==> src/rtl/gray_stream_gen_if.sv <==
// gray_stream_gen_if
//   Control and output-slot bundle for the Gray-code stream source.
//   master modport : the generator (consumes controls, drives the slot)
//   slave  modport : the environment/downstream converter
//
//   en        permits emission of the next code
//   up        direction sampled at emission (1 = increment, 0 = decrement)
//   load      synchronous load strobe for the next code
//   load_bin  binary value emitted next after a load
//   out_ready downstream accepts the slot this cycle
//   out_valid slot holds an un-accepted code
//   gray_out  Gray code in the slot
//   bin_out   binary value of the slot
//   wrap      slot code is the last before wrap-around in its direction
interface gray_stream_gen_if #(
  parameter int WIDTH = 4
);
  logic             en;
  logic             up;
  logic             load;
  logic [WIDTH-1:0] load_bin;
  logic             out_ready;
  logic             out_valid;
  logic [WIDTH-1:0] gray_out;
  logic [WIDTH-1:0] bin_out;
  logic             wrap;

  modport master (
    input  en,
    input  up,
    input  load,
    input  load_bin,
    input  out_ready,
    output out_valid,
    output gray_out,
    output bin_out,
    output wrap
  );

  modport slave (
    output en,
    output up,
    output load,
    output load_bin,
    output out_ready,
    input  out_valid,
    input  gray_out,
    input  bin_out,
    input  wrap
  );
endinterface

==> src/rtl/gray_stream_gen.sv <==
// gray_stream_gen
//   Sequential Gray-code source feeding the binary/Gray converter stage.
//   An internal binary counter (nxt) supplies the next code; each emission
//   registers the code in Gray and binary form into a single valid/ready
//   output slot together with a wrap flag.
//
//   clk    rising-edge clock
//   rst_n  asynchronous active-low reset
//   bus    gray_stream_gen_if master: en, up, load, load_bin, out_ready in;
//          out_valid, gray_out, bin_out, wrap out
//
//   state | meaning
//   ------+-------------------------------------------------
//   EMPTY | no pending code, out_valid = 0
//   FULL  | slot holds an un-accepted code, slot regs frozen
//
//   WIDTH legal range is 2 to 16.
module gray_stream_gen #(
  parameter int WIDTH = 4
) (
  input  logic               clk,
  input  logic               rst_n,
  gray_stream_gen_if.master  bus
);

  typedef enum logic {
    EMPTY = 1'b0,
    FULL  = 1'b1
  } state_t;

  localparam logic [WIDTH-1:0] ONE = WIDTH'(1);

  state_t           state_q;
  state_t           state_d;
  logic [WIDTH-1:0] nxt_q;
  logic [WIDTH-1:0] bin_q;
  logic [WIDTH-1:0] gray_q;
  logic             wrap_q;

  logic             full;
  logic             xfer;
  logic             free;
  logic             emit;
  logic             wrap_d;
  logic [WIDTH-1:0] nxt_step;

  assign full = (state_q == FULL);
  assign xfer = full & bus.out_ready;
  assign free = !full | bus.out_ready;
  // load owns the cycle: it rewrites nxt, so nothing may be emitted from it.
  assign emit = bus.en & free & !bus.load;

  // wrap marks the final code before the counter rolls over in the
  // direction used for this emission.
  assign wrap_d   = bus.up ? (nxt_q == {WIDTH{1'b1}}) : (nxt_q == '0);
  assign nxt_step = bus.up ? (nxt_q + ONE) : (nxt_q - ONE);

  // State register
  always_ff @(posedge clk or negedge rst_n) begin
    if (!rst_n) begin
      state_q <= EMPTY;
    end else begin
      state_q <= state_d;
    end
  end

  // Next-state logic. An emission refills the slot even when it is being
  // accepted in the same cycle, which gives back-to-back throughput.
  always_comb begin
    state_d = state_q;
    if (emit) begin
      state_d = FULL;
    end else if (xfer) begin
      state_d = EMPTY;
    end
  end

  // Output logic
  always_comb begin
    bus.out_valid = full;
    bus.gray_out  = gray_q;
    bus.bin_out   = bin_q;
    bus.wrap      = wrap_q;
  end

  // Counter and slot datapath. Slot registers only move on emission, so
  // they hold while stalled and keep their last contents after a transfer.
  always_ff @(posedge clk or negedge rst_n) begin
    if (!rst_n) begin
      nxt_q  <= '0;
      bin_q  <= '0;
      gray_q <= '0;
      wrap_q <= 1'b0;
    end else begin
      if (bus.load) begin
        nxt_q <= bus.load_bin;
      end else if (emit) begin
        nxt_q <= nxt_step;
      end
      if (emit) begin
        bin_q  <= nxt_q;
        gray_q <= nxt_q ^ (nxt_q >> 1);
        wrap_q <= wrap_d;
      end
    end
  end

endmodule

==> src/flat_wrapper.sv <==
// flat-port wrapper written by rule: the top's interface ports become plain ports
module gray_stream_gen_flat 
#(
  parameter int WIDTH = 4
)
  (clk, rst_n, bus_en, bus_up, bus_load, bus_load_bin, bus_out_ready, bus_out_valid, bus_gray_out, bus_bin_out, bus_wrap);
  gray_stream_gen_if #(.WIDTH(WIDTH)) bus_i ();
  input  logic clk;
  input  logic rst_n;
  input wire logic [$bits(bus_i.en)-1:0] bus_en;
  input wire logic [$bits(bus_i.up)-1:0] bus_up;
  input wire logic [$bits(bus_i.load)-1:0] bus_load;
  input wire logic [$bits(bus_i.load_bin)-1:0] bus_load_bin;
  input wire logic [$bits(bus_i.out_ready)-1:0] bus_out_ready;
  output wire logic [$bits(bus_i.out_valid)-1:0] bus_out_valid;
  output wire logic [$bits(bus_i.gray_out)-1:0] bus_gray_out;
  output wire logic [$bits(bus_i.bin_out)-1:0] bus_bin_out;
  output wire logic [$bits(bus_i.wrap)-1:0] bus_wrap;
  assign bus_i.en = bus_en;
  assign bus_i.up = bus_up;
  assign bus_i.load = bus_load;
  assign bus_i.load_bin = bus_load_bin;
  assign bus_i.out_ready = bus_out_ready;
  assign bus_out_valid = bus_i.out_valid;
  assign bus_gray_out = bus_i.gray_out;
  assign bus_bin_out = bus_i.bin_out;
  assign bus_wrap = bus_i.wrap;
  gray_stream_gen #(.WIDTH(WIDTH)) u_core (.clk(clk), .rst_n(rst_n), .bus(bus_i));
endmodule
==> config.mk <==
export PLATFORM = ihp-sg13g2
export DESIGN_NAME = gray_stream_gen_flat
export DESIGN_NICKNAME = d
export VERILOG_FILES = /design/src/rtl/gray_stream_gen_if.sv /design/src/rtl/gray_stream_gen.sv /design/src/flat_wrapper.sv
export SDC_FILE = /design/constraint.sdc
export NUM_CORES = 1
export LEC_CHECK = 0
export ABC_AREA = 1
export BUFFER_PORTS_ARGS = -buffer_cell sg13g2_buf_2
export CORE_AREA = 20 20 83 86
export DETAILED_ROUTE_END_ITERATION = 6
export DIE_AREA = 0 0 103 106
export SLEW_MARGIN = 20
export SYNTH_ARGS = -nofsm -noshare
export SYNTH_HDL_FRONTEND = slang
export SYNTH_SLANG_ARGS = --single-unit
==> constraint.sdc <==
create_clock -name clk -period 1.7 [get_ports clk]
set_input_delay 0.255 -clock clk [delete_from_list [all_inputs] [get_ports clk]]
set_output_delay 0.255 -clock clk [all_outputs]
set_load 0.01 [all_outputs]
==> impl_metrics.env, run 1 <==
export IMPL_syn_instance_count=74
export IMPL_synth_nets=84
export IMPL_crit_type="reg -> reg"
export IMPL_ys_ff_latch=13
export IMPL_initial_utilization=0.3168
export IMPL_final_setup_viol_count=0
export IMPL_status="finished, final reports clean"
export IMPL_synthToLayoutAreaGrowth_pct=18.36
export IMPL_powerDensity_nw_per_um2=531.0
export IMPL_cts_root_buffer="buf_2"
export IMPL_clock_path_buffers=2
export IMPL_start_kind="flop"
export IMPL_clk_latency_ns=0.17
export IMPL_power_frac_seq=0.674
export IMPL_place_hpwl_um=1753
export IMPL_finalSetupTns_ns=0
export IMPL_vias_per_cell=5.586
export IMPL_cts_tree="built"
export IMPL_maxCapViolCount=0
export IMPL_r2r_end="u_core.bus.gray_out[3]"
export IMPL_fp_dieH_um=106
export IMPL_clkSlewWorstSetupHoldPaths_ns=0.08
export IMPL_min_delay_start="bus_load_bin[0]"
export IMPL_max_slew_margin=0.9162
export IMPL_finalCritPeriodShare=0.5170
export IMPL_place_gp_congestion=0.5229
export IMPL_critPathMaxFanout=8
export IMPL_drive_above_1_share=0.2828
export IMPL_p_leak_nw=151.4
export IMPL_clock_skew_ns=0.006022
export IMPL_drt_wl_total_um=2205
export IMPL_clkPwrFrac=0.131
export IMPL_total_power_w=0.0007515
export IMPL_antenna_found_initial=0
export IMPL_dpl_cell_area_um2=1383
export IMPL_hold_violations=0
export IMPL_p_sw_frac=0.2192
export IMPL_max_freq_mhz=1138
export IMPL_hold_path_depth=3
export IMPL_synth_top_area_share=0.5327
export IMPL_cts_buffers=3
export IMPL_holdPathEnd="u_core.nxt_q[0]"
export IMPL_synthTopCellsByArea="dfrbpq_1 53%, nand2_1 7.9%, o21ai_1 5.3%, xnor2_1 4.9%, inv_1 3.6%"
export IMPL_combinationalPowerShare=0.195
export IMPL_ir_worst_vdd_v=0.002553
export IMPL_overflow=0
export IMPL_fp_dieW_um=103
export IMPL_hold_class="in -> reg"
export IMPL_reg2reg_depth=5
export IMPL_grt_pass1_vias=584
export IMPL_vias=553
export IMPL_postCtsSetupRepairBufs=0
export IMPL_synth_ff_type="dfrbpq_1"
export IMPL_ant_nets=0
export IMPL_drcViolationCount=0
export IMPL_p_sw_w=0.0001647
export IMPL_rsz0062_at_grt="false"
export IMPL_core_um2=3774
export IMPL_worst_slew_pin_slew_ns=0.2101
export IMPL_grt_pass1_wl_um=3492
export IMPL_whs_ns=0.2705
export IMPL_rows=16
export IMPL_layoutNonFillerInstCount=99
export IMPL_fin_area_um2=1415
export IMPL_yosysTopAreaCell="dfrbpq_1"
export IMPL_yosys_warnings=1
export IMPL_port_buffers=19
export IMPL_dp_cells=95
export IMPL_pin_count=20
export IMPL_post_drt_wl_per_cell_um=22.27
export IMPL_cts_hold_buf=0
export IMPL_cp_arrival_ns=0.94
export IMPL_firstDrtPassIters=4
export IMPL_post_cts_resized=0
export IMPL_drt_initial_drc_count=34
export IMPL_crit_required_ns=1.76
export IMPL_grt_usage=0.03015
export IMPL_synth_avg_cell_area_um2=16.16
export IMPL_r2r_slack_ns=0.82
export IMPL_cts_max_level=1
export IMPL_taps=0
export IMPL_final_net_count=110
export IMPL_crit_path_end_kind="flop"
export IMPL_grt_max_degree=9
export IMPL_fill_cells=252
export IMPL_final_max_slew_viol_count=0
export IMPL_period_minus_slack_ns=0.8789
export IMPL_antenna_cells=0
export IMPL_syn_area_um2=1196
export IMPL_synth_commonest_cells="13 x dfrbpq_1, 13 x nand2_1, 8 x inv_1"
export IMPL_ys_types=21
export IMPL_power_internal_w=0.0005866
export IMPL_die_area_um2=10920
export IMPL_reg2reg_from="u_core.bus.out_valid"
export IMPL_ys_seq_area_frac=0.5327
export IMPL_drv_fanout=0
export IMPL_cts_sinks=13
[metal layers]
| metal | wire, um | vias up | GRT usage |
|---|---|---|---|
| Metal5 | 0 | - | 0 |
| Metal4 | 26 | 0 | 0 |
| Metal3 | 1028 | 7 | 0.04839 |
| Metal2 | 1150 | 241 | 0.07632 |
| Metal1 | - | 305 | - |
[cells in the final DEF, fill, tap and decap left out]
cell type / count
buf_2: 22
nand2_1: 13
dfrbpq_1: 13
inv_1: 9
o21ai_1: 7
xnor2_1: 4
nor2_1: 4
a21oi_1: 4
a22oi_1: 4
nand3_1: 4
buf_1: 3
nand2b_1: 2
nor2b_1: 1
nand2b_2: 1
nand2_2: 1
nor2_2: 1
inv_4: 1
nand3b_1: 1
xor2_1: 1
nor4_1: 1
a21oi_2: 1
mux2_2: 1
[sequential cells by signal, summed over array words and instances (netlist names)]
name / count
u_core.bus.wrap: 1
u_core.bus.out_valid: 1
u_core.nxt_q: 4
u_core.bus.gray_out: 4
u_core.bus.bin_out: 3
[cell type report]
class,count,area [um2],area share
repair buffers,22,194.1,0.1372
multi-input cells,51,497.1,0.3513
clock inverters,1,5.443,0.003846
flip-flops and latches,13,636.9,0.4500
inverters,9,54.43,0.03846
clock buffers,3,27.22,0.01923
[power by group through the flow]
stage                     sequential (W)  clock [W]  combinational, W
after detailed placement        0.000515          0          0.000150
final                           0.000507  0.0000984          0.000146
after global routing            0.000512   0.000113          0.000163
after floorplan                 0.000518          0         0.0000760
after CTS                       0.000507   0.000104          0.000150
after global placement          0.000514          0          0.000147
[how the worst max path moves through the flow]
| stage | startpoint | endpoint | slack (ns) | cells after the start |
|---|---|---|---|---|
| final | u_core.bus.out_valid | u_core.bus.gray_out[3] | 0.82 | 5 |
| after global routing | u_core.nxt_q[1] | u_core.nxt_q[3] | 0.75 | 6 |
| after CTS | u_core.bus.out_valid | u_core.bus.gray_out[3] | 0.82 | 5 |
| after detailed placement | bus_out_ready | u_core.bus.gray_out[3] | 0.66 | 6 |
| after global placement | bus_out_ready | u_core.bus.gray_out[3] | 0.67 | 6 |
| after floorplan | bus_out_ready | u_core.bus.wrap | 0.81 | 7 |
[cell families (layout without fill, tap and decap cells)]
| logic type | after synthesis | after routing | share of synthesized area |
|---|---|---|---|
| compound gates | 16 | 16 | 0.1319 |
| xor+xnor | 5 | 5 | 0.06071 |
| buf+inv | 10 | 35 | 0.05160 |
| flops | 13 | 13 | 0.5327 |
| mux | 1 | 1 | 0.01669 |
| simple gates | 29 | 29 | 0.2064 |
[stage by stage]
step           setup WS, ns  utilization
2_1_floorplan        0.8135            -
6_report             0.8211       0.3750
3_3_place_gp         0.6668       0.3663
3_5_place_dp         0.6627       0.3663
4_1_cts              0.8175       0.3750
5_1_grt              0.7462       0.3750
[critical path, stage by stage (launching register included)]
cell and delay, ns:
dfrbpq_1 0.20, nand2b_2 0.05, nand2_2 0.05, nor2_2 0.08, buf_1 0.18, mux2_2 0.21
No activity file was read; power rests on OpenSTA's default activity.
==> run 2, diff against run 1 <==
--- a/config.mk
+++ b/config.mk
@@ -5,7 +5,7 @@
 export SDC_FILE = /design/constraint.sdc
 export NUM_CORES = 1
 export LEC_CHECK = 0
-export ABC_AREA = 1
+export ABC_AREA = 0
 export BUFFER_PORTS_ARGS = -buffer_cell sg13g2_buf_2
 export CORE_AREA = 20 20 83 86
 export DETAILED_ROUTE_END_ITERATION = 6
==> constraint.sdc (replaced) <==
create_clock -name clk -period 0.8 [get_ports clk]
set_input_delay 0.12 -clock clk [delete_from_list [all_inputs] [get_ports clk]]
set_output_delay 0.12 -clock clk [all_outputs]
set_load 0.01 [all_outputs]
==> run 2 against run 1 <==
The flow now finishes with violations (setup timing). Sequential power grew 120%. Sequential share of layout area shrank 0.40 points. Cell area grew 2.1%. First-iteration DRC count shrank 62%. Worst hold slack lost 0.17 ns. Worst setup slack lost 0.93 ns. Die area is the same. Count of clock-buffer cells in the layout is the same. Register-to-register slack lost 0.93 ns. Fmax shrank 3.3%. Sequential cell count is the same. Critical path type unchanged. Largest cell class unchanged. Highest routed layer unchanged.
==> impl_metrics.env, run 2 <==
export IMPL_firstDrtPassIters=3
export IMPL_final_setup_viol_count=4
export IMPL_cts_sinks=13
export IMPL_power_internal_w=0.001318
export IMPL_overflow=0
export IMPL_synth_nets=69
export IMPL_fp_dieH_um=106
export IMPL_vias=499
export IMPL_cts_max_level=1
export IMPL_place_gp_congestion=0.4941
export IMPL_syn_area_um2=1176
export IMPL_power_frac_seq=0.668
export IMPL_taps=0
export IMPL_grt_pass1_wl_um=3268
export IMPL_synth_most_common_cell="dfrbpq_1"
export IMPL_drt_wl_total_um=2153
export IMPL_pin_count=20
export IMPL_synth_ff_type="dfrbpq_1"
export IMPL_rows=16
export IMPL_yosysTopAreaCell="dfrbpq_1"
export IMPL_max_freq_mhz=1100
export IMPL_post_route_util=0.3827
export IMPL_hold_path_depth=3
export IMPL_drcViolationCount=0
export IMPL_finalSetupTns_ns=-0.2660
export IMPL_grt_usage=0.02880
export IMPL_reg2reg_from="u_core.nxt_q[2]"
export IMPL_syn_instance_count=59
export IMPL_drv_fanout=0
export IMPL_violations="setup timing"
export IMPL_synthTopCellsByArea="dfrbpq_1 54%, mux2_1 6.2%, xnor2_1 6.2%, nand2_1 5.6%, o21ai_1 5.4%"
export IMPL_reg2reg_depth=4
export IMPL_drive_above_1_share=0.3626
export IMPL_fp_dieW_um=103
export IMPL_critPathBufInv=0
export IMPL_place_hpwl_um=1737
export IMPL_p_sw_frac=0.2059
export IMPL_min_delay_start="bus_load_bin[3]"
export IMPL_post_drt_wl_per_cell_um=23.66
export IMPL_synth_top_area_share=0.5417
export IMPL_r2r_end="u_core.nxt_q[3]"
export IMPL_final_common_cell="buf_2"
export IMPL_initial_utilization=0.3115
export IMPL_p_sw_w=0.0003420
export IMPL_cp_cell_sequence="or4_1, a221oi_1, xnor2_1, o21ai_1"
export IMPL_clk_latency_ns=0.18
export IMPL_total_power_w=0.001661
export IMPL_path_delay_family="compound AO/OA/AOI/OAI gates"
export IMPL_vias_per_cell=5.484
export IMPL_r2r_slack_ns=-0.11
export IMPL_crit_required_ns=0.86
export IMPL_max_slew_margin=0.9399
export IMPL_wl_metal3_um=991
export IMPL_core_um2=3774
export IMPL_powerDensity_nw_per_um2=1150
export IMPL_clkPwrFrac=0.127
export IMPL_cts_buffers=3
export IMPL_crit_type="reg -> reg"
export IMPL_pre_cts_ws_ns=-0.09108
export IMPL_startpoint="u_core.nxt_q[2]"
export IMPL_cp_arrival_ns=0.96
export IMPL_start_kind="flop"
export IMPL_maxCapViolCount=0
export IMPL_ys_ff_latch=13
export IMPL_synthToLayoutAreaGrowth_pct=22.84
export IMPL_antenna_cells=0
export IMPL_cts_root_buffer="buf_2"
export IMPL_hold_violations=0
export IMPL_port_buffers=19
export IMPL_die_area_um2=10920
export IMPL_wl_metal2_um=1152
export IMPL_drt_initial_drc_count=13
export IMPL_final_cell_mix="25 x buf_2, 10 x buf_1, 9 x nand2_1, 9 x dfrbpq_1, 7 x o21ai_1"
export IMPL_ys_types=19
export IMPL_period_minus_slack_ns=0.9088
export IMPL_grt_max_degree=9
export IMPL_yosys_warnings=1
export IMPL_clock_skew_ns=0.001214
export IMPL_cts_tree="built"
export IMPL_clkSlewWorstSetupHoldPaths_ns=0.07
export IMPL_holdPathEnd="u_core.nxt_q[3]"
export IMPL_cp_slowest_cell="or4_1"
export IMPL_antenna_found_initial=0
export IMPL_crit_path_end_kind="flop"
export IMPL_combinationalPowerShare=0.205
export IMPL_worst_slew_pin_slew_ns=0.1507
export IMPL_final_max_slew_viol_count=0
export IMPL_setup_slack_ns=-0.1088
export IMPL_ir_worst_vdd_v=0.003952
export IMPL_grt_pass1_vias=514
export IMPL_hold_class="in -> reg"
export IMPL_dr_wl_metal4_um=9
export IMPL_ant_nets=0
export IMPL_clock_path_buffers=2
export IMPL_status="finished, violations left"
export IMPL_slowest_delay_ns=0.22
export IMPL_ys_seq_area_frac=0.5417
export IMPL_rsz0062_at_grt="true"
export IMPL_synth_avg_cell_area_um2=19.93
export IMPL_final_net_count=102
export IMPL_p_leak_nw=150.0
export IMPL_cts_hold_buf=0
export IMPL_critPathMaxFanout=3
export IMPL_synth_commonest_cells="13 x dfrbpq_1, 9 x nand2_1, 7 x o21ai_1"
export IMPL_finalCritPeriodShare=1.136
[run 2: stage by stage]
| stage | hold slack, ns | cell area [um2] | std cells |
|---|---|---|---|
| 2_1_floorplan | 0.2009 | 1192 | 59 |
| 3_3_place_gp | 0.2717 | 1379 | 84 |
| 3_5_place_dp | 0.2779 | 1379 | 84 |
| 4_1_cts | 0.09557 | 1439 | 91 |
| 5_1_grt | 0.08785 | 1444 | 91 |
| 6_report | 0.09997 | 1444 | 91 |
[run 2: logic make-up (layout without fill, tap and decap cells)]
kind of cell,after synthesis,in the layout,share of synthesized area
multiplexers,6,6,0.09568
AND/OR/NAND/NOR,16,16,0.1219
flip-flops,13,13,0.5417
AO/OA/AOI/OAI,9,9,0.07870
buffers and inverters,7,39,0.06327
XOR/XNOR,8,8,0.09877
[run 2: worst max path at each step]
stage | endpoint | slack [ns] | cells after the start
after detailed placement | u_core.nxt_q[3] | -0.09 | 4
after global routing | u_core.nxt_q[3] | -0.14 | 4
final | u_core.nxt_q[3] | -0.11 | 4
after global placement | u_core.nxt_q[3] | -0.09 | 4
after CTS | u_core.nxt_q[3] | -0.09 | 4
after floorplan | u_core.nxt_q[3] | -0.09 | 5
[run 2: power groups by stage]
stage	Sequential, W	Combinational, W	Clock, W
after floorplan	0.00113	0.000188	0
after global placement	0.00112	0.000337	0
after detailed placement	0.00112	0.000344	0
after CTS	0.00111	0.000350	0.000218
after global routing	0.00112	0.000378	0.000240
final	0.00111	0.000341	0.000210
[run 2: routing by layer]
layer,global-route usage,up-vias,share of wire
Metal5,0,-,0
Metal4,0,0,0.0042
Metal3,0.04477,4,0.46
Metal2,0.07494,220,0.54
Metal1,-,275,-
[run 2: worst min-delay path, cell delays in order]
cell and delay (ns):
buf_2 0.06, nand2_1 0.04, o21ai_1 0.04
[run 2: repair_timing]
action                                  4_1_cts  5_1_grt
resized for setup                             3        1
endpoints found under the hold margin         0        0
setup buffers                                 3        1
pin swaps                                     4        9
endpoints found under the setup margin        5       12
[run 2: final cells by class]
class	instances	area [um2]
Fill cell	255	2330
Sequential cell	13	644.1
Multi-Input combinational cell	39	469.9
Timing Repair Buffer	33	286.7
Clock buffer	3	27.22
Inverter	2	10.89
Clock inverter	1	5.443
==> run 3, diff against run 2 <==
--- a/config.mk
+++ b/config.mk
@@ -10,6 +10,7 @@
 export CORE_AREA = 20 20 83 86
 export DETAILED_ROUTE_END_ITERATION = 6
 export DIE_AREA = 0 0 103 106
+export PLACE_DENSITY_LB_ADDON = 0.25
 export SLEW_MARGIN = 20
 export SYNTH_ARGS = -nofsm -noshare
 export SYNTH_HDL_FRONTEND = slang
==> run 3 against run 2 <==
The run still ends with setup timing unresolved. Count of clock-buffer cells in the layout unchanged. Total power up 0.59%. Clock power about the same. Utilization up 1.1 points. Routed wire length down 0.88%. Critical path depth unchanged. Fmax up 0.52%. Worst setup slack better by 0.0047 ns. Cell area up 2.8%. Combinational power up 4%. Non-clock buffer count up 2. Largest cell class unchanged.
==> impl_metrics.env, run 3 (synthesis results as in run 2) <==
export IMPL_drive_above_1_share=0.3656
export IMPL_maxCapViolCount=0
export IMPL_drt_wl_total_um=2134
export IMPL_cts_sinks=13
export IMPL_total_power_w=0.001670
export IMPL_path_depth=4
export IMPL_r2r_end="u_core.nxt_q[3]"
export IMPL_cts_buffers=3
export IMPL_drcViolationCount=0
export IMPL_max_slew_margin=0.9318
export IMPL_final_max_slew_viol_count=0
export IMPL_drt_initial_drc_count=18
export IMPL_ant_nets=0
export IMPL_reg2reg_depth=4
export IMPL_grt_max_degree=9
export IMPL_crit_required_ns=0.86
export IMPL_cts_max_level=1
export IMPL_post_route_util=0.3933
export IMPL_max_freq_mhz=1106
export IMPL_port_buffers=19
export IMPL_final_cell_mix="23 x buf_2, 11 x buf_1, 9 x dfrbpq_1"
export IMPL_grt_usage=0.02909
export IMPL_clk_latency_ns=0.17
export IMPL_overflow=0
export IMPL_reg2reg_from="u_core.nxt_q[2]"
export IMPL_slowest_delay_ns=0.22
export IMPL_start_kind="flop"
export IMPL_final_net_count=104
export IMPL_setup_slack_ns=-0.1041
export IMPL_r2r_slack_ns=-0.10
export IMPL_crit_path_end_kind="flop"
export IMPL_startpoint="u_core.nxt_q[2]"
export IMPL_multi_input_area_um2=468.1
export IMPL_ir_worst_vdd_v=0.002925
export IMPL_rsz0062_at_grt="true"
export IMPL_post_drt_wl_per_cell_um=22.95
export IMPL_finalCritPeriodShare=1.130
export IMPL_hold_path_depth=3
export IMPL_ff_latch_area_um2=644.1
export IMPL_cts_root_buffer="buf_2"
export IMPL_cp_slowest_cell="or4_1"
export IMPL_whs_ns=0.1040
export IMPL_critPathBufInv=0
export IMPL_fp_dieH_um=106
export IMPL_status="finished, violations left"
export IMPL_taps=0
export IMPL_place_hpwl_um=1782
export IMPL_cp_arrival_ns=0.96
export IMPL_critPathMaxFanout=3
export IMPL_grt_pass1_vias=528
export IMPL_fp_dieW_um=103
export IMPL_p_leak_nw=149.9
export IMPL_firstDrtPassIters=4
export IMPL_min_delay_start="bus_load_bin[1]"
export IMPL_hold_violations=0
export IMPL_path_delay_family="compound AO/OA/AOI/OAI gates"
export IMPL_worst_slew_pin_slew_ns=0.1711
export IMPL_vias=504
export IMPL_clock_skew_ns=0.003771
export IMPL_cp_endpoint="u_core.nxt_q[3]"
export IMPL_rows=16
export IMPL_cts_hold_buf=0
export IMPL_die_area_um2=10920
export IMPL_final_setup_viol_count=4
export IMPL_wl_metal2_um=1234
export IMPL_initial_utilization=0.3115
export IMPL_antenna_found_initial=0
export IMPL_period_minus_slack_ns=0.9041
export IMPL_wl_metal3_um=867
export IMPL_final_common_cell="buf_2"
export IMPL_antenna_cells=0
export IMPL_clkSlewWorstSetupHoldPaths_ns=0.07
export IMPL_cts_tree="built"
export IMPL_fill_cells=250
export IMPL_powerDensity_nw_per_um2=1125
export IMPL_crit_type="reg -> reg"
export IMPL_synthToLayoutAreaGrowth_pct=26.23
export IMPL_violations="setup timing"
export IMPL_drv_fanout=0
export IMPL_cp_cell_sequence="or4_1, a221oi_1, xnor2_1, o21ai_1"
export IMPL_core_um2=3774
export IMPL_hold_class="in -> reg"
export IMPL_dr_wl_metal4_um=32
export IMPL_clock_path_buffers=2
export IMPL_pin_count=20
export IMPL_vias_per_cell=5.419
export IMPL_place_gp_congestion=0.4869
export IMPL_grt_pass1_wl_um=3369
export IMPL_pre_cts_ws_ns=-0.1261
## run 3: how the worst min path moves through the flow
stage	endpoint	slack [ns]
after floorplan	u_core.nxt_q[0]	0.20
after global placement	u_core.bus.gray_out[0]	0.27
after detailed placement	u_core.bus.gray_out[0]	0.28
after CTS	u_core.nxt_q[0]	0.1
after global routing	u_core.nxt_q[0]	0.09
final	u_core.nxt_q[1]	0.10
## run 3: report_power, final
group	internal, W	switching (W)	total (W)
combinational	0.000203	0.000153	0.000356
clock	0.0000791	0.000128	0.000207
sequential	0.00105	0.0000567	0.00111
## run 3: worst register-to-register path, stage by stage (launching register included)
cell	delay, ns
dfrbpq_2	0.21
or4_1	0.22
a221oi_1	0.17
xnor2_1	0.13
o21ai_1	0.07
## run 3: metal layers
layer	vias to the layer above	global-route usage	part of all wire
Metal1	279	-	-
Metal2	215	0.08552	0.58
Metal3	10	0.03818	0.41
Metal4	0	0	0.015
Metal5	-	0	0
## run 3: timing repair
action,in CTS,in global routing
pin swaps,4,8
setup endpoints to repair,7,12
setup buffers,1,2
hold endpoints to repair,0,0
gates resized for setup,2,5
## run 3: area by class of cell
cell class	instances	area share
Clock inverter	1	0.003667
Inverter	2	0.007335
Sequential cell	13	0.4340
Timing Repair Buffer	35	0.2213
Multi-Input combinational cell	39	0.3154
Clock buffer	3	0.01834
## run 3: per-stage QoR
stage | area (um2) | TNS, ns | std cells
2_1_floorplan | 1192 | -0.1718 | 59
3_3_place_gp | 1404 | -0.2252 | 86
3_5_place_dp | 1404 | -0.3250 | 86
4_1_cts | 1448 | -0.3287 | 91
5_1_grt | 1484 | -0.7851 | 93
6_report | 1484 | -0.2877 | 93
